$ cat src/rtl/npu_layer_controller_pkg.sv
// Shared definitions for the NPU layer controller and its register file:
// FSM state encodings, error codes and activation-type codes.
package npu_layer_controller_pkg;

  typedef enum logic [3:0] {
    ST_IDLE       = 4'd0,
    ST_CHECK      = 4'd1,
    ST_LOAD       = 4'd2,
    ST_COMPUTE    = 4'd3,
    ST_ACTIVATE   = 4'd4,
    ST_WRITE_BACK = 4'd5,
    ST_NEXT_LAYER = 4'd6,
    ST_DONE       = 4'd7,
    ST_ERROR      = 4'd8
  } npu_state_e;

  typedef enum logic [1:0] {
    ERR_NONE       = 2'd0,
    ERR_BAD_SIZE   = 2'd1,
    ERR_BAD_LAYERS = 2'd2,
    ERR_TIMEOUT    = 2'd3
  } npu_err_e;

  typedef enum logic [1:0] {
    ACT_NONE    = 2'd0,
    ACT_RELU    = 2'd1,
    ACT_SIGMOID = 2'd2,
    ACT_TANH    = 2'd3
  } npu_act_e;

  // States during which the controller reports busy.
  function automatic logic state_is_busy(input npu_state_e s);
    return s inside {ST_CHECK, ST_LOAD, ST_COMPUTE, ST_ACTIVATE,
                     ST_WRITE_BACK, ST_NEXT_LAYER};
  endfunction

endpackage

$ cat src/rtl/npu_layer_controller_sat_counter.sv
// Up-counter with synchronous clear (priority over inc) and optional
// saturation at all-ones.
module npu_sat_counter #(
  parameter int unsigned WIDTH    = 16,
  parameter bit          SATURATE = 1'b1
) (
  input  logic             clk,
  input  logic             rst_n,
  input  logic             clear,
  input  logic             inc,
  output logic [WIDTH-1:0] count
);

  // Count register: clear wins, then increment unless pinned at max.
  always_ff @(posedge clk or negedge rst_n) begin
    if (!rst_n) begin
      count <= '0;
    end else if (clear) begin
      count <= '0;
    end else if (inc && !(SATURATE && (count == '1))) begin
      count <= count + WIDTH'(1);
    end
  end

endmodule

$ cat src/rtl/npu_layer_controller.sv
// Multi-layer NPU controller: sequences LOAD / COMPUTE / ACTIVATE /
// WRITE_BACK for up to MAX_LAYERS layers per start, swaps ping-pong buffers
// between layers, and reports errors, timeouts and busy-cycle count.
module npu_layer_controller
  import npu_layer_controller_pkg::*;
#(
  parameter  int unsigned MATRIX_SIZE = 8,
  parameter  int unsigned MAX_LAYERS  = 4,
  parameter  int unsigned TIMEOUT_W   = 16,
  parameter  int unsigned LOAD_CYCLES = 2,
  parameter  int unsigned WB_CYCLES   = 2,
  localparam int unsigned LW          = $clog2(MAX_LAYERS + 1)
) (
  input  logic                    clk,
  input  logic                    rst_n,
  input  logic                    start,
  input  logic                    soft_reset,
  input  logic [LW-1:0]           num_layers,
  input  logic [2*MAX_LAYERS-1:0] layer_act,
  input  logic [7:0]              matrix_size,
  input  logic [TIMEOUT_W-1:0]    timeout_limit,
  output logic                    busy,
  output logic                    done,
  output logic                    error,
  output logic [1:0]              err_code,
  output logic [3:0]              current_state,
  output logic [LW-1:0]           layer_idx,
  output logic                    mmu_start,
  output logic                    mmu_clear,
  input  logic                    mmu_done,
  output logic [1:0]              act_type,
  input  logic                    act_valid,
  output logic                    input_buf_rd_en,
  output logic                    weight_buf_rd_en,
  output logic                    output_buf_wr_en,
  output logic                    swap_buf,
  output logic                    interrupt,
  output logic [31:0]             busy_cycles
);

  localparam int unsigned PHASE_MAX = (LOAD_CYCLES > WB_CYCLES) ? LOAD_CYCLES : WB_CYCLES;
  localparam int unsigned PW        = $clog2(PHASE_MAX + 1);
  localparam logic [7:0]    MAX_SIZE = 8'(MATRIX_SIZE);
  localparam logic [LW-1:0] MAX_L    = LW'(MAX_LAYERS);
  localparam logic [PW-1:0] LOAD_LAST = PW'(LOAD_CYCLES - 1);
  localparam logic [PW-1:0] WB_LAST   = PW'(WB_CYCLES - 1);

  npu_state_e state, state_d;
  logic [1:0]              err_d;
  logic [LW-1:0]           layer_idx_d;
  logic [PW-1:0]           phase, phase_d;

  logic [7:0]              cfg_size;
  logic [LW-1:0]           cfg_layers;
  logic [2*MAX_LAYERS-1:0] cfg_act;
  logic [TIMEOUT_W-1:0]    cfg_timeout;

  logic [TIMEOUT_W-1:0]    wait_cnt;
  logic                    wait_clr;
  logic                    wait_expired;
  logic                    busy_clr;

  // Activation code for a given layer index out of the packed per-layer field.
  function automatic logic [1:0] act_of(input logic [2*MAX_LAYERS-1:0] acts,
                                        input logic [LW-1:0]           idx);
    logic [1:0] a;
    a = ACT_NONE;
    for (int unsigned i = 0; i < MAX_LAYERS; i++) begin
      if (idx == LW'(i)) a = acts[2*i +: 2];
    end
    return a;
  endfunction

  // Counter controls. The wait counter restarts on entry to COMPUTE and
  // again on the COMPUTE->ACTIVATE hand-off, so each wait gets a full limit.
  always_comb begin
    wait_clr     = soft_reset
                 || !(state inside {ST_COMPUTE, ST_ACTIVATE})
                 || ((state == ST_COMPUTE) && mmu_done);
    wait_expired = (cfg_timeout != '0) && (wait_cnt == cfg_timeout - TIMEOUT_W'(1));
    busy_clr     = soft_reset || ((state == ST_IDLE) && start);
  end

  npu_sat_counter #(
    .WIDTH    (TIMEOUT_W),
    .SATURATE (1'b1)
  ) u_wait_cnt (
    .clk   (clk),
    .rst_n (rst_n),
    .clear (wait_clr),
    .inc   (1'b1),
    .count (wait_cnt)
  );

  npu_sat_counter #(
    .WIDTH    (32),
    .SATURATE (1'b1)
  ) u_busy_cnt (
    .clk   (clk),
    .rst_n (rst_n),
    .clear (busy_clr),
    .inc   (busy),
    .count (busy_cycles)
  );

  // Next-state, next error code, next layer index and phase counter.
  always_comb begin
    state_d     = state;
    err_d       = err_code;
    layer_idx_d = layer_idx;
    phase_d     = phase;
    unique case (state)
      ST_IDLE: begin
        if (start) begin
          state_d     = ST_CHECK;
          layer_idx_d = '0;
        end
      end
      ST_CHECK: begin
        if ((cfg_size == 8'd0) || (cfg_size > MAX_SIZE)) begin
          state_d = ST_ERROR;
          err_d   = ERR_BAD_SIZE;
        end else if ((cfg_layers == '0) || (cfg_layers > MAX_L)) begin
          state_d = ST_ERROR;
          err_d   = ERR_BAD_LAYERS;
        end else begin
          state_d     = ST_LOAD;
          layer_idx_d = '0;
          phase_d     = '0;
        end
      end
      ST_LOAD: begin
        if (phase == LOAD_LAST) begin
          state_d = ST_COMPUTE;
          phase_d = '0;
        end else begin
          phase_d = phase + PW'(1);
        end
      end
      ST_COMPUTE: begin
        if (mmu_done) begin
          state_d = ST_ACTIVATE;
        end else if (wait_expired) begin
          state_d = ST_ERROR;
          err_d   = ERR_TIMEOUT;
        end
      end
      ST_ACTIVATE: begin
        if (act_valid) begin
          state_d = ST_WRITE_BACK;
          phase_d = '0;
        end else if (wait_expired) begin
          state_d = ST_ERROR;
          err_d   = ERR_TIMEOUT;
        end
      end
      ST_WRITE_BACK: begin
        if (phase == WB_LAST) begin
          phase_d = '0;
          state_d = (layer_idx == cfg_layers - LW'(1)) ? ST_DONE : ST_NEXT_LAYER;
        end else begin
          phase_d = phase + PW'(1);
        end
      end
      ST_NEXT_LAYER: begin
        state_d     = ST_LOAD;
        layer_idx_d = layer_idx + LW'(1);
        phase_d     = '0;
      end
      ST_DONE:  state_d = ST_IDLE;
      ST_ERROR: state_d = ST_ERROR;
      default:  state_d = ST_IDLE;
    endcase
  end

  // State, latched configuration and registered outputs. Outputs are
  // decoded from the next state so they line up with the state they describe.
  always_ff @(posedge clk or negedge rst_n) begin
    if (!rst_n) begin
      state            <= ST_IDLE;
      phase            <= '0;
      cfg_size         <= '0;
      cfg_layers       <= '0;
      cfg_act          <= '0;
      cfg_timeout      <= '0;
      err_code         <= ERR_NONE;
      layer_idx        <= '0;
      busy             <= 1'b0;
      done             <= 1'b0;
      error            <= 1'b0;
      interrupt        <= 1'b0;
      mmu_start        <= 1'b0;
      mmu_clear        <= 1'b0;
      act_type         <= '0;
      input_buf_rd_en  <= 1'b0;
      weight_buf_rd_en <= 1'b0;
      output_buf_wr_en <= 1'b0;
      swap_buf         <= 1'b0;
    end else if (soft_reset) begin
      state            <= ST_IDLE;
      phase            <= '0;
      cfg_size         <= '0;
      cfg_layers       <= '0;
      cfg_act          <= '0;
      cfg_timeout      <= '0;
      err_code         <= ERR_NONE;
      layer_idx        <= '0;
      busy             <= 1'b0;
      done             <= 1'b0;
      error            <= 1'b0;
      interrupt        <= 1'b0;
      mmu_start        <= 1'b0;
      mmu_clear        <= 1'b0;
      act_type         <= '0;
      input_buf_rd_en  <= 1'b0;
      weight_buf_rd_en <= 1'b0;
      output_buf_wr_en <= 1'b0;
      swap_buf         <= 1'b0;
    end else begin
      state     <= state_d;
      phase     <= phase_d;
      err_code  <= err_d;
      layer_idx <= layer_idx_d;
      if ((state == ST_IDLE) && start) begin
        cfg_size    <= matrix_size;
        cfg_layers  <= num_layers;
        cfg_act     <= layer_act;
        cfg_timeout <= timeout_limit;
      end
      busy             <= state_is_busy(state_d);
      done             <= (state_d == ST_DONE);
      error            <= (state_d == ST_ERROR);
      interrupt        <= (state_d == ST_DONE) ||
                          ((state_d == ST_ERROR) && (state != ST_ERROR));
      mmu_start        <= (state_d == ST_COMPUTE) && (state != ST_COMPUTE);
      mmu_clear        <= (state_d == ST_LOAD);
      input_buf_rd_en  <= state_d inside {ST_LOAD, ST_COMPUTE};
      weight_buf_rd_en <= state_d inside {ST_LOAD, ST_COMPUTE};
      output_buf_wr_en <= (state_d == ST_WRITE_BACK);
      swap_buf         <= (state_d == ST_NEXT_LAYER);
      if ((state_d == ST_LOAD) && (state != ST_LOAD)) begin
        act_type <= act_of(cfg_act, layer_idx_d);
      end
    end
  end

  assign current_state = state;

endmodule

$ cat config.mk
export PLATFORM = asap7
export DESIGN_NAME = npu_layer_controller
export DESIGN_NICKNAME = d
export VERILOG_FILES = /design/src/rtl/npu_layer_controller_pkg.sv /design/src/rtl/npu_layer_controller_sat_counter.sv /design/src/rtl/npu_layer_controller.sv
export SDC_FILE = /design/constraint.sdc
export NUM_CORES = 1
export LEC_CHECK = 0
export BUFFER_PORTS_ARGS = -buffer_cell BUFx2_ASAP7_75t_R
export CAP_MARGIN = 20
export CORE_ASPECT_RATIO = 1.5
export CORE_MARGIN = 2
export CORE_UTILIZATION = 30
export CORNER = WC
export DETAILED_ROUTE_END_ITERATION = 7
export PLACE_DENSITY = 0.53
export SYNTH_ARGS = -nofsm -noshare
export SYNTH_HDL_FRONTEND = slang
export SYNTH_SLANG_ARGS = --single-unit
$ cat constraint.sdc
# times in ps, capacitances in fF
create_clock -name clk -period 850 [get_ports clk]
set_input_delay 85 -clock clk [delete_from_list [all_inputs] [get_ports clk]]
set_output_delay 85 -clock clk [all_outputs]
set_load 1 [all_outputs]
---- Yosys cells after proc, flatten, opt, wreduce, memory -nomap -nowiden ----
Cells that the tools add are included.
storage, ports and cells
  input port bits ......................... 41
  logic and storage cells ................. 148
  register bits ........................... 105
cells by class
  $add $sub $neg .......................... 6
  mux-type cells .......................... 56
  order comparisons ....................... 2
  equality and inequality tests ........... 33
  reductions and logical operators ........ 31
operator list
  operator               count
  $mux 16                4
  $mux 32                2
  $mux 4                 9
  $mux 2                 17
  $add 32x1->32 const B  1
  $eq 32x32->1 const B   1
  $mux 8                 4
  $pmux 4 s8             1
  $eq 4x3->1 const B     7
  $mux 3                 6
  $add 16x1->16 const B  1
  $eq 16x16->1           1
  $eq 16x16->1 const B   1
  $eq 4x2->1 const B     4
  $reduce_bool 16->1     1
  $sub 16x1->16 const B  1
  $ne 3x3->1 const B     5
  $mux 1                 10
  $reduce_bool 2->1      5
  $pmux 3 s3             1
  $eq 4x1->1 const B     2
  $eq 4x4->1 const B     2
  $gt 8x4->1 const B     1
  $logic_not 8->1        1
  23 further kinds       40

---- Logic depth before layout (Yosys ltp) ----
Gate-level depths: netlist (run 1).
  word-level depth ........................ 12
  mapped depth ............................ 10
  gate-level depth less buffers ........... 8

---- Cells and area by module ----
A second synthesis (run 1) with hierarchy kept.
unflattened totals
  cells, all modules ...................... 777
  area total of the unflattened synthesis .. 106.172 sq um
modules (own cells, without submodules)
  module                         seq. area each (sq um)  times used  cells an instance  area an instance (sq um)
  npu_layer_controller           21.228                  1           421                57.547
  npu_sat_counter at u_busy_cnt  12.131                  1           247                32.980
  npu_sat_counter at u_wait_cnt  6.065                   1           109                15.644

---- Worst setup path after synthesis (run 1) ----
No wires, ideal clock.
  path kind ............................... register to register
  from .................................... register cfg_timeout[4]
  to ...................................... register act_type[1]
  data required time ...................... 809.5 ps
  cell stages (with the launch flop) ...... 10
  clock period less this slack ............ 619.2 ps
  arrival ................................. 578.7 ps
  setup slack ............................. 230.8 ps
  setup time .............................. 40.5 ps
  cells stage by stage .................... DFFASRHQNx1 -> AND4x1 -> BUFx3 -> AND5x1 -> XNOR2x2 -> OR5x1 -> OR4x1 -> OA211x2 -> AND3x1 -> AOI211x1
on the way
  cells in the longest elaborated chain, start to end .. 9
  elaborated cells on any way between the ends .. 11
  classes of those cells .................. add/sub (1); eq/ne (2); mux (4); reduce/logical (4)
ends and longest elaborated chain
  what                                    line                                                      text
  start: declaration                      npu_layer_controller.sv:56                                logic [TIMEOUT_W-1:0] cfg_timeout;
  start signal: assignment                npu_layer_controller.sv:228                               cfg_timeout <= timeout_limit;
  $sub 16x1->16                           npu_layer_controller.sv:80                                wait_expired = (cfg_timeout != '0) && (wait_cnt == cfg_timeout - TIMEOUT_W'(1));
  $eq 16x16->1                            npu_layer_controller.sv:80
  $logic_and 1x1->1 (*)                   npu_layer_controller.sv:80
  $mux 4 (*)                              npu_layer_controller.sv:143, npu_layer_controller.sv:152
  $mux 4, on equally long branches        npu_layer_controller.sv:149, npu_layer_controller.sv:141
  $pmux 4 s8 (*)                          npu_layer_controller.sv:112                               unique case (state)
  $eq 4x2->1 (*)                          npu_layer_controller.sv:241                               if ((state_d == ST_LOAD) && (state != ST_LOAD)) begin
  $logic_and 1x1->1 (*)                   npu_layer_controller.sv:241
  $reduce_bool 2->1 (no source line) (*)  n/a
  end signal: assignment                  npu_layer_controller.sv:242                               act_type <= act_of(cfg_act, layer_idx_d);
  end: declaration                        npu_layer_controller.sv:31                                output logic [1:0] act_type,
Mark *: on every way between the ends. The rest lies on a longest branch, timed or not.
A chain may end at the register's enable or synchronous reset.

---- Worst setup path after layout (run 1) ----
  from .................................... register cfg_timeout[1]
  to ...................................... register act_type[1]
Same word-level chain as after synthesis.

==> results of run 1 <==
## metrics by stage
stage | utilization (%) | hold WS [ps] | setup WS [ps] | power, W | instance area [µm²]
global route | 35.0 | 11.0 | 153 | 0.000216 | 105
global placement | 34.5 | 92.3 | 182 | 0.000147 | 103
finish | 35.0 | 14.7 | 174 | 0.000206 | 105
floorplan | - | 56.8 | 231 | 0.000142 | 96.6
detailed placement | 34.5 | 91.9 | 180 | 0.000147 | 103
CTS | 35.0 | 20.2 | 172 | 0.000209 | 105
## registers in the layout (all words and copies together), names as in the netlist, 2 cells and up
| register | cells |
|---|---|
| err_code | 2 |
| cfg_timeout | 16 |
| u_wait_cnt.count | 16 |
| layer_idx | 3 |
| current_state | 3 |
| u_busy_cnt.count | 32 |
| cfg_layers | 3 |
| phase | 2 |
| act_type | 2 |
| cfg_size | 8 |
| cfg_act | 8 |
## cell usage after synthesis (all sizes together)
library cell  count
XNOR2            34
OR3              39
OA211            47
OR5               9
AND3             46
DFFASRHQN       104
NOR3              4
AO31              1
TIEHI             1
AND2             24
OA21             12
NAND2            64
XOR2             12
AOI211            6
OR4              22
OA31              1
AO21              7
OA33              2
AO32              1
INV              74
BUF              69
AOI21             9
OR2              22
OAI21            15
NOR2             19
AND4             14
AND5              3
## per-layer routing
layer | global-route usage [%] | routed length [µm] | up-vias
M5 | 1.20 | 30 | 0
M3 | 10.3 | 976 | 281
M7 | 0 | 0 | -
M1 | - | - | 2381
M4 | 2.29 | 192 | 31
M2 | 11.2 | 781 | 3485
M6 | 0 | 0 | 0
## logic make-up after synthesis
kind of cell	synth area share, %
XOR/XNOR	8.01
AND/OR/NAND/NOR	27.0
flip-flops	42.8
buffers and inverters	9.10
AO/OA/AOI/OAI	13.1
other	0.0475
## power groups by stage
stage / Combinational (W) / Clock [W] / Sequential [W]
5_1_grt: 0.0000657 / 0.0000674 / 0.0000833
3_5_place_dp: 0.0000622 / 0 / 0.0000851
6_report: 0.0000618 / 0.0000616 / 0.0000827
3_3_place_gp: 0.0000623 / 0 / 0.0000851
4_1_cts: 0.0000624 / 0.0000637 / 0.0000828
2_1_floorplan: 0.0000593 / 0 / 0.0000828
## worst max path at each step
stage,startpoint,to,depth (start not counted)
final,cfg_timeout[1]$_DFFE_PN0P_,act_type[1]$_DFFE_PN0P_,8
after global routing,cfg_timeout[1]$_DFFE_PN0P_,act_type[0]$_DFFE_PN0P_,8
after CTS,cfg_timeout[1]$_DFFE_PN0P_,act_type[0]$_DFFE_PN0P_,8
after detailed placement,cfg_timeout[1]$_DFFE_PN0P_,act_type[1]$_DFFE_PN0P_,8
after global placement,cfg_timeout[1]$_DFFE_PN0P_,act_type[0]$_DFFE_PN0P_,8
after floorplan,cfg_timeout[4]$_DFFE_PN0P_,act_type[1]$_DFFE_PN0P_,9
## final cells by class
type	count	area, µm²
fill	1524	194
multi-input combinational	413	44.3
sequential	104	39.4
timing repair buffer	97	7.12
tap	156	4.55
tie	104	4.55
inverter	74	3.25
clock buffer	11	1.30
clock inverter	4	0.335
## worst reg2reg max path, stage delays in order (launching register included)
cell and delay, ps:
DFFASRHQNx1_ASAP7_75t_R 125, AND4x2_ASAP7_75t_R 104, AND5x1_ASAP7_75t_R 76, XNOR2x2_ASAP7_75t_R 55, OR5x1_ASAP7_75t_R 89, OR4x1_ASAP7_75t_R 61
OA211x2_ASAP7_75t_R 73, AND3x1_ASAP7_75t_R 35, AOI211x1_ASAP7_75t_R 22
## cell usage in the layout, fill, tap and decap left out, drive strengths merged
| master | n |
|---|---|
| OA31 | 1 |
| AND4 | 14 |
| NAND2 | 64 |
| BUF | 108 |
| OR2 | 22 |
| OA33 | 2 |
| AOI21 | 9 |
| DFFASRHQN | 104 |
| AND5 | 3 |
| XNOR2 | 34 |
| OR5 | 9 |
| AO32 | 1 |
| AO21 | 7 |
| XOR2 | 12 |
| AND3 | 46 |
| OR4 | 22 |
| TIEHI | 104 |
| OA21 | 12 |
| INV | 78 |
| NOR2 | 19 |
| OR3 | 39 |
| AND2 | 24 |
| OAI21 | 15 |
| NOR3 | 4 |
| OA211 | 47 |
| AO31 | 1 |
| AOI211 | 6 |
==> results.yml, run 1 <==
pwr:
  power.leakage_nw: 1060
  power.share.sequential_pct: 40.1
  power_frac_comb_pct: 30.0
  power.density_nw_per_um2: 1970
  p_sw_share_pct: 36.4
  p_int_w: 0.000130
  pwr-share-clk_pct: 29.9
  vdd_drop_max_v: 0.000846
  switching_power_w: 0.0000750
setup_path:
  path_delay_family: "simple AND/OR/NAND/NOR gates"
  worstSetupEndpointType: "flop"
  path_max_fanout: 14
  critical_path.cell_chain: "AND4x2, AND5x1, XNOR2x2, OR5x1, OR4x1, OA211x2, AND3x1, AOI211x1"
  cpPeakStageDelay_ps: 125
  critPathRequiredTime_ps: 915
  worst-r2r-setup-slack_ps: 174
  timing.rr.end: "act_type[1]$_DFFE_PN0P_"
  critPathKind: "reg2reg"
  worst-endpoint-arrival_ps: 740
  r2r.worst_path.cells: 8
  critical_path_buf_inv_count: 0
  launching_element_type_of_the_critical_path: "flop"
  regToRegStartpoint: "cfg_timeout[1]$_DFFE_PN0P_"
  crit_slowest_cell: "DFFASRHQNx1_ASAP7_75t_R"
grt:
  overall_overflow_remaining_after_global_route: 0
  wire_length_of_the_first_global_routing_pass_um: 3100
  number_of_global_route_vias_before_repair: 5606
  maximum_number_of_pins_on_one_net_before_global_route_repair: 61
  grt_use_total_pct: 5.15
yosys:
  synthDominantCellAreaShare_pct: 42.8
  cell_area_after_technology_mapping_um2: 92.1
  synthesis.instances: 661
  leading_cell_types_by_total_area_after_synthesis: "DFFASRHQNx1_ASAP7_75t_R, NAND2x1_ASAP7_75t_R, OA211x2_ASAP7_75t_R"
  synth.ff_latch_count: 104
  yosysUniqueCellTypes: 37
  mapped_avg_cell_area_um2: 0.139
  synth_seq_area_share_pct: 42.8
  synth_top_cell_by_area: "DFFASRHQNx1_ASAP7_75t_R"
  synth_warnings: 1
timing:
  period_share_pct: 79.5
  clock_skew_ps: 8.33
  hold_violations: 0
  worstMarginPinSlew_ps: 255
  setup_repair_after_global_routing_missed_its_margin: "false"
  finalSetupTns_ps: 0
  final_period_minus_worst_setup_slack_ps: 676
  timing.final.setup_violations: 0
  maxSlewViolCount: 0
  slew-limit-headroom_pct: 20.2
  clock.fmax_mhz: 1480
drt:
  totalWireLength_um: 1980
  wl_per_cell_um: 2.06
  antenna_violating_nets_post_route: 0
  routed_via_density: 6.42
  routed-via-count: 6178
  first_iter_violations: 93
  post-route-drc-count: 0
  firstDrtPassIters: 4
die:
  starting_density_pct: 30.8
  floorplan.rows: 78
  dieHeight_um: 25.5
  coreArea_um2: 299
  die_area_um2: 466
  chipWidth_um: 18.3
  boundaryPins: 94
cts:
  cts_hold_buf: 0
  post-cts-setup-buffer-count: 0
  cts_htree_levels: 3
  cts-root-buf: "BUFx4_ASAP7_75t_R"
  tritoncts: "built"
  cts_buffers: 9
  cts-resized-gates: 0
  cts_max_path_buffers: 2
  insertion_delay_to_the_later_sink_of_the_worst_skew_pair_ps: 100
  clk_pin_slew_worst_paths_ps: 47
  clkSinkCount: 104
placement:
  buffer_ports.inserted: 93
  dp.final_hpwl_um: 1520
  total_placed_cells_including_tap_cells: 948
  place_congestion: 0.547
final_layout:
  finalNonFillerCells: 963
  antenna_diodes: 0
  area_growth_syn_to_layout_pct: 13.8
  drive_above_1_share_pct: 34.2
  fin_nets: 844
worst_hold_path:
  min_path_type: "in2async"
outcome:
  status: "completed"
job:
  maxCapViolations: 0
No activity file was read; power rests on OpenSTA's default activity.
==> run 2, diff against run 1 <==
- ABC_AREA: default -> 1
- clock period: 850 -> 690 ps (I/O delays scaled with it)
==> run 2 against run 1 <==
Against the previous run:
- count of clock-buffer cells in the layout increased by 1
- design area increased by 16%
- total power increased by 44%
- clock power increased by 61%
- maximum frequency increased by 5.2%
- critical path type unchanged
- non-clock buffer count increased by 14
- largest power group is now combinational cells
- utilization increased by 0.31 points
- hold slack improved by 6.7 ps
- register-to-register slack got worse by 130 ps
- flip-flop and latch count unchanged
- combinational power increased by 62%
==> results.yml, run 2 <==
grt:
  overall_overflow_remaining_after_global_route: 0
  wire_length_of_the_first_global_routing_pass_um: 3590
  maximum_number_of_pins_on_one_net_before_global_route_repair: 59
  grt_use_total_pct: 5.54
  number_of_global_route_vias_before_repair: 6765
timing:
  period_share_pct: 93.1
  clock_skew_ps: 6.67
  clock.fmax_mhz: 1560
  hold_violations: 0
  timing.final.setup_violations: 0
  slew-limit-headroom_pct: 22.2
  worstMarginPinSlew_ps: 249
  setup_ws_ps: 47.7
  setup_repair_after_global_routing_missed_its_margin: "false"
  final_period_minus_worst_setup_slack_ps: 642
  maxSlewViolCount: 0
  finalSetupTns_ps: 0
placement:
  buffer_ports.inserted: 93
  total_placed_cells_including_tap_cells: 1125
  post_dp_cell_area_um2: 119
  place_congestion: 0.559
  preCtsSetupSlack_ps: 48.0
  dp.final_hpwl_um: 1860
cts:
  cts_htree_levels: 3
  cts-root-buf: "BUFx8_ASAP7_75t_R"
  clkSinkCount: 104
  post-cts-setup-buffer-count: 0
  cts_buffers: 9
  cts_hold_buf: 0
  tritoncts: "built"
  cts-resized-gates: 0
  clk_pin_slew_worst_paths_ps: 31
  insertion_delay_to_the_later_sink_of_the_worst_skew_pair_ps: 84
  cts_max_path_buffers: 2
final_layout:
  area_of_the_multi_input_gates_um2: 56.7
  reg.largest.list: "u_busy_cnt.count x32, cfg_timeout x16, u_wait_cnt.count x16"
  layout_common_cells: "INVx1_ASAP7_75t_R, BUFx2_ASAP7_75t_R, DFFASRHQNx1_ASAP7_75t_R, TIEHIx1_ASAP7_75t_R, NOR2x1_ASAP7_75t_R"
  largest_register_ffs: 32
  nFillCells: 1771
  regMostFlops: "u_busy_cnt.count"
  regArea_um2: 39.4
  postLayoutCoreUtil_pct: 35.3
  drive_above_1_share_pct: 27.7
  fin_nets: 1009
  layout_commonest_cell: "INVx1_ASAP7_75t_R"
  antenna_diodes: 0
  finish.instance_area_um2: 122
  finalNonFillerCells: 1141
  area_growth_syn_to_layout_pct: 16.1
drt:
  routed_via_density: 6.16
  firstDrtPassIters: 2
  totalWireLength_um: 2330
  first_iter_violations: 107
  wl_per_cell_um: 2.04
  routed-via-count: 7031
  antenna_violating_nets_post_route: 0
  post-route-drc-count: 0
yosys:
  synthesis.instances: 788
  leading_cell_types_by_total_area_after_synthesis: "DFFASRHQNx1_ASAP7_75t_R, OAI21x1_ASAP7_75t_R, NOR2x1_ASAP7_75t_R"
  synth_top_cell_by_area: "DFFASRHQNx1_ASAP7_75t_R"
  synth_warnings: 1
  synthFlopType: "DFFASRHQNx1_ASAP7_75t_R"
  synth.ff_latch_count: 104
  netlist_top_cells_count: "INVx1_ASAP7_75t_R, DFFASRHQNx1_ASAP7_75t_R, NOR2x1_ASAP7_75t_R, NAND2x1_ASAP7_75t_R, OAI21x1_ASAP7_75t_R"
  yosysUniqueCellTypes: 37
  cell_area_after_technology_mapping_um2: 105
  synthMostInstantiatedCell: "INVx1_ASAP7_75t_R"
  synthDominantCellAreaShare_pct: 37.5
  postSynth.asyncResetShare_pct: 100
  mapped_avg_cell_area_um2: 0.133
  synth_seq_area_share_pct: 37.5
die:
  die_area_um2: 519
  dieHeight_um: 26.9
  chipWidth_um: 19.3
  boundaryPins: 94
  coreArea_um2: 345
  starting_density_pct: 30.5
  floorplan.rows: 84
pwr:
  vdd_drop_max_v: 0.000884
  p_int_w: 0.000178
  power.share.sequential_pct: 33.0
  power.density_nw_per_um2: 2440
  power_frac_comb_pct: 33.7
  p_sw_share_pct: 39.7
  pwr-share-clk_pct: 33.3
  switching_power_w: 0.000118
  power.leakage_nw: 1250
job:
  maxCapViolations: 0
setup_path:
  r2r.worst_path.cells: 15
  timing.rr.end: "act_type[0]$_DFFE_PN0P_"
  critPathKind: "reg2reg"
  regToRegStartpoint: "cfg_timeout[0]$_DFFE_PN0P_"
  worst-r2r-setup-slack_ps: 48
  launching_element_type_of_the_critical_path: "flop"
  worstSetupEndpointType: "flop"
  path_max_fanout: 10
  critPathRequiredTime_ps: 740
  worst-endpoint-arrival_ps: 692
worst_hold_path:
  min_path_type: "in2async"
outcome:
  status: "completed"
run 2: how the worst max path moves through the flow:
stage / startpoint / endpoint / slack (ps) / cells after the start
after floorplan: cfg_timeout[6]$_DFFE_PN0P_ / act_type[0]$_DFFE_PN0P_ / 69 / 15
after global placement: u_busy_cnt.count[0]$_DFFE_PN0P_ / u_busy_cnt.count[8]$_DFFE_PN0P_ / 51 / 13
after detailed placement: cfg_timeout[0]$_DFFE_PN0P_ / act_type[0]$_DFFE_PN0P_ / 48 / 15
after CTS: cfg_timeout[0]$_DFFE_PN0P_ / act_type[0]$_DFFE_PN0P_ / 45 / 15
after global routing: cfg_timeout[0]$_DFFE_PN0P_ / act_type[0]$_DFFE_PN0P_ / 14 / 15
final: cfg_timeout[0]$_DFFE_PN0P_ / act_type[0]$_DFFE_PN0P_ / 48 / 15
run 2: per-stage QoR:
step | hold slack [ps] | total power, W
2_1_floorplan | 40.8 | 0.000187
3_3_place_gp | 81.1 | 0.000201
3_5_place_dp | 81.6 | 0.000202
4_1_cts | 25.0 | 0.000301
5_1_grt | 21.6 | 0.000311
6_report | 21.4 | 0.000297
run 2: final cells by class:
cell class                 count  area share [%]
clock buffer                  12            1.66
clock inverter                 4           0.514
inverter                     120            4.49
multi-input combinational    518            46.4
sequential                   104            32.3
tap                          168            4.01
tie                          104            3.73
timing repair buffer         111            6.87
run 2: logic make-up (layout without fill, tap and decap cells):
family          after synthesis  count (layout)  share of synthesized area [%]
simple gates                300             300                           29.2
compound gates              183             183                           19.3
buf+inv                     165             247                           8.58
flops                       104             104                           37.5
xor+xnor                     35              35                           5.37
other cells                   1             104                         0.0416
run 2: critical path: stages, from the launching register on:
cell                     delay, ps
DFFASRHQNx1_ASAP7_75t_R        112
NAND2x2_ASAP7_75t_R             41
NOR2x2_ASAP7_75t_R              52
NAND3x1_ASAP7_75t_R             57
NOR2x1_ASAP7_75t_R              37
OAI21x1_ASAP7_75t_R             27
NAND2x1_ASAP7_75t_R             25
NAND3x1_ASAP7_75t_R             25
NOR2x1_ASAP7_75t_R              26
AOI21x1_ASAP7_75t_R             30
NOR2x1_ASAP7_75t_R              43
NAND2x2_ASAP7_75t_R             32
INVx1_ASAP7_75t_R               18
NAND2x1_ASAP7_75t_R             28
OAI21x1_ASAP7_75t_R             25
OAI21x1_ASAP7_75t_R             26
run 2: power by group through the flow:
stage          Combinational [W]  Sequential (W)   Clock, W
2_1_floorplan          0.0000863        0.000100          0
3_3_place_gp            0.000101        0.000100          0
3_5_place_dp            0.000101        0.000100          0
4_1_cts                 0.000102       0.0000982   0.000101
5_1_grt                 0.000107       0.0000985   0.000106
6_report                0.000100       0.0000980  0.0000990
run 2: per-layer routing:
metal | part of all wire, % | track usage (%) | wire (µm)
M5 | 2.9 | 1.96 | 68
M2 | 39 | 11.5 | 896
M3 | 53 | 11.8 | 1220
M7 | 0 | 0 | 0
M6 | 0 | 0 | 0
M4 | 5.8 | 1.53 | 136
==> run 3, diff against run 2 <==
- ABC_AREA: 1 -> default
==> run 3 against run 2 <==
Against the previous run:
- flip-flop and latch count stayed put
- sequential power hardly changed
- critical path depth is 7 lower
- clock skew is 2.8 ps higher
- total power is 13% lower
- hold slack worse by 13 ps
- sequential share of layout area is 4.6 points higher
- combinational power is 19% lower
- wire length is 14% lower
- design area is 12% lower
- maximum frequency is 0.73% lower
- non-clock buffer count is 10 higher
- critical endpoint unchanged
- largest cell class unchanged
- largest power group is now sequential cells
==> results.yml, run 3 (same netlist as run 1, synthesis figures left out) <==
timing:
  final_period_minus_worst_setup_slack_ps: 647
  hold_violations: 0
  timing.hold.ws_ps: 8.89
  slew-limit-headroom_pct: 36.3
  setup_ws_ps: 43.0
  period_share_pct: 93.8
  setup_repair_after_global_routing_missed_its_margin: "false"
  worstMarginPinSlew_ps: 204
  clock_skew_ps: 9.47
  timing.final.setup_violations: 0
  maxSlewViolCount: 0
  clock.fmax_mhz: 1550
  finalSetupTns_ps: 0
cts:
  clk_pin_slew_worst_paths_ps: 47
  cts_buffers: 9
  cts_htree_levels: 3
  cts_max_path_buffers: 2
  clkSinkCount: 104
  cts-resized-gates: 0
  insertion_delay_to_the_later_sink_of_the_worst_skew_pair_ps: 101
  cts-root-buf: "BUFx4_ASAP7_75t_R"
  tritoncts: "built"
  post-cts-setup-buffer-count: 0
setup_path:
  r2r.worst_path.cells: 8
  path_max_fanout: 9
  launching_element_type_of_the_critical_path: "flop"
  cpPeakStageDelay_ps: 108
  critPathRequiredTime_ps: 755
  timing.rr.end: "act_type[0]$_DFFE_PN0P_"
  critical_path.cell_chain: "AND4x1, AND5x1, XNOR2x2, OR5x1, OR4x1, OA211x2, AND3x1, AOI211x1"
  worst-r2r-setup-slack_ps: 43
  worstSetupEndpointType: "flop"
  regToRegStartpoint: "cfg_timeout[7]$_DFFE_PN0P_"
  worst-endpoint-arrival_ps: 712
  crit_slowest_cell: "DFFASRHQNx1_ASAP7_75t_R"
  critPathLaunch: "cfg_timeout[7]$_DFFE_PN0P_"
  critPathKind: "reg2reg"
worst_hold_path:
  min_path_type: "in2reg"
  hold_path_startpoint: "num_layers[2]"
  hold-path-endpoint: "cfg_layers[2]$_DFFE_PN0P_"
  depth_of_the_worst_hold_timing_path: 2
grt:
  overall_overflow_remaining_after_global_route: 0
  number_of_global_route_vias_before_repair: 5717
  maximum_number_of_pins_on_one_net_before_global_route_repair: 66
  wire_length_of_the_first_global_routing_pass_um: 3080
  grt_use_total_pct: 5.10
pwr:
  power.density_nw_per_um2: 2430
  power.leakage_nw: 1090
  finalPower_w: 0.000260
  vdd_drop_max_v: 0.000863
final_layout:
  regMostFlops: "u_busy_cnt.count"
  fin_nets: 868
  reg.largest.list: "u_busy_cnt.count x32, cfg_timeout x16, u_wait_cnt.count x16"
  drive_above_1_share_pct: 36.2
  layout_common_cells: "BUFx2_ASAP7_75t_R, DFFASRHQNx1_ASAP7_75t_R, TIEHIx1_ASAP7_75t_R"
  largest_register_ffs: 32
  layout_commonest_cell: "BUFx2_ASAP7_75t_R"
  antenna_diodes: 0
  area_growth_syn_to_layout_pct: 16.1
  finish.instance_area_um2: 107
placement:
  buffer_ports.inserted: 93
  preCtsSetupSlack_ps: 50.3
  dp.final_hpwl_um: 1520
  place_congestion: 0.545
  post_dp_cell_area_um2: 104
job:
  maxCapViolations: 0
drt:
  totalWireLength_um: 1990
  routed-via-count: 6305
  firstDrtPassIters: 4
  wl_per_cell_um: 2.02
  routed_via_density: 6.38
  post-route-drc-count: 0
  first_iter_violations: 121
  antenna_violating_nets_post_route: 0
die:
  coreArea_um2: 299
  chipWidth_um: 18.3
  boundaryPins: 94
  die_area_um2: 466
  dieHeight_um: 25.5
  starting_density_pct: 30.8
  floorplan.rows: 78
outcome:
  status: "completed"
## run 3: cell types whose count changed in the layout (fill, tap and decap cells not counted), moves of 25 or more
cell,before,now
AO21x1_ASAP7_75t_R,32,7
OAI21x1_ASAP7_75t_R,62,15
AOI21x1_ASAP7_75t_R,51,9
OA211x2_ASAP7_75t_R,22,47
INVx1_ASAP7_75t_R,106,73
XNOR2x2_ASAP7_75t_R,7,34
NOR2x1_ASAP7_75t_R,75,18
## run 3: critical path, delay by kind of cell, from the launching register on
kind | cells | cell delay (ps)
AO/OA/AOI/OAI | 2 | 95
XOR/XNOR | 1 | 55
flip-flops | 1 | 108
AND/OR/NAND/NOR | 5 | 351
## run 3: worst max-delay path by stage
stage	end	slack, ps	depth (start not counted)
finish	act_type[0]$_DFFE_PN0P_	43	8
detailed placement	act_type[0]$_DFFE_PN0P_	50	8
CTS	act_type[0]$_DFFE_PN0P_	45	8
global route	act_type[0]$_DFFE_PN0P_	29	8
floorplan	act_type[1]$_DFFE_PN0P_	71	9
global placement	act_type[1]$_DFFE_PN0P_	53	8
## run 3: power breakdown
part | switching (W) | leakage, nW | internal (W) | total, W
clock | 0.0000493 | 29.0 | 0.0000295 | 0.0000789
combinational | 0.0000395 | 863 | 0.0000401 | 0.0000805
sequential | 0.00000733 | 197 | 0.0000929 | 0.000100
total | 0.0000961 | 1090 | 0.000162 | 0.000260
## run 3: timing repair
| item | CTS | global route |
|---|---|---|
| endpoints found under the setup margin | 0 | 0 |
| hold endpoints to repair | 29 | 15 |
| hold buffers | 1 | 15 |
## run 3: final cells by class
class | count | area [µm²]
Clock inverter | 5 | 0.671
Clock buffer | 11 | 1.27
Timing Repair Buffer | 121 | 8.97
Sequential cell | 104 | 39.4
Multi-Input combinational cell | 413 | 44.3
Inverter | 74 | 3.25
Tie cell | 104 | 4.55
Tap cell | 156 | 4.55
Fill cell | 1503 | 192
## run 3: metal layers
layer / wire length (µm) / up-vias / track usage (%)
M1: - / 2430 / -
M2: 837 / 3556 / 11.5
M3: 951 / 293 / 9.96
M4: 160 / 26 / 2.02
M5: 45 / 0 / 1.41
M6: 0 / 0 / 0
M7: 0 / - / 0
## run 3: metrics by stage
step | cells | utilization [%]
after floorplan | 764 | -
final | 988 | 35.8
after CTS | 973 | 35.4
after global routing | 988 | 35.8
after global placement | 956 | 34.7
after detailed placement | 956 | 34.7
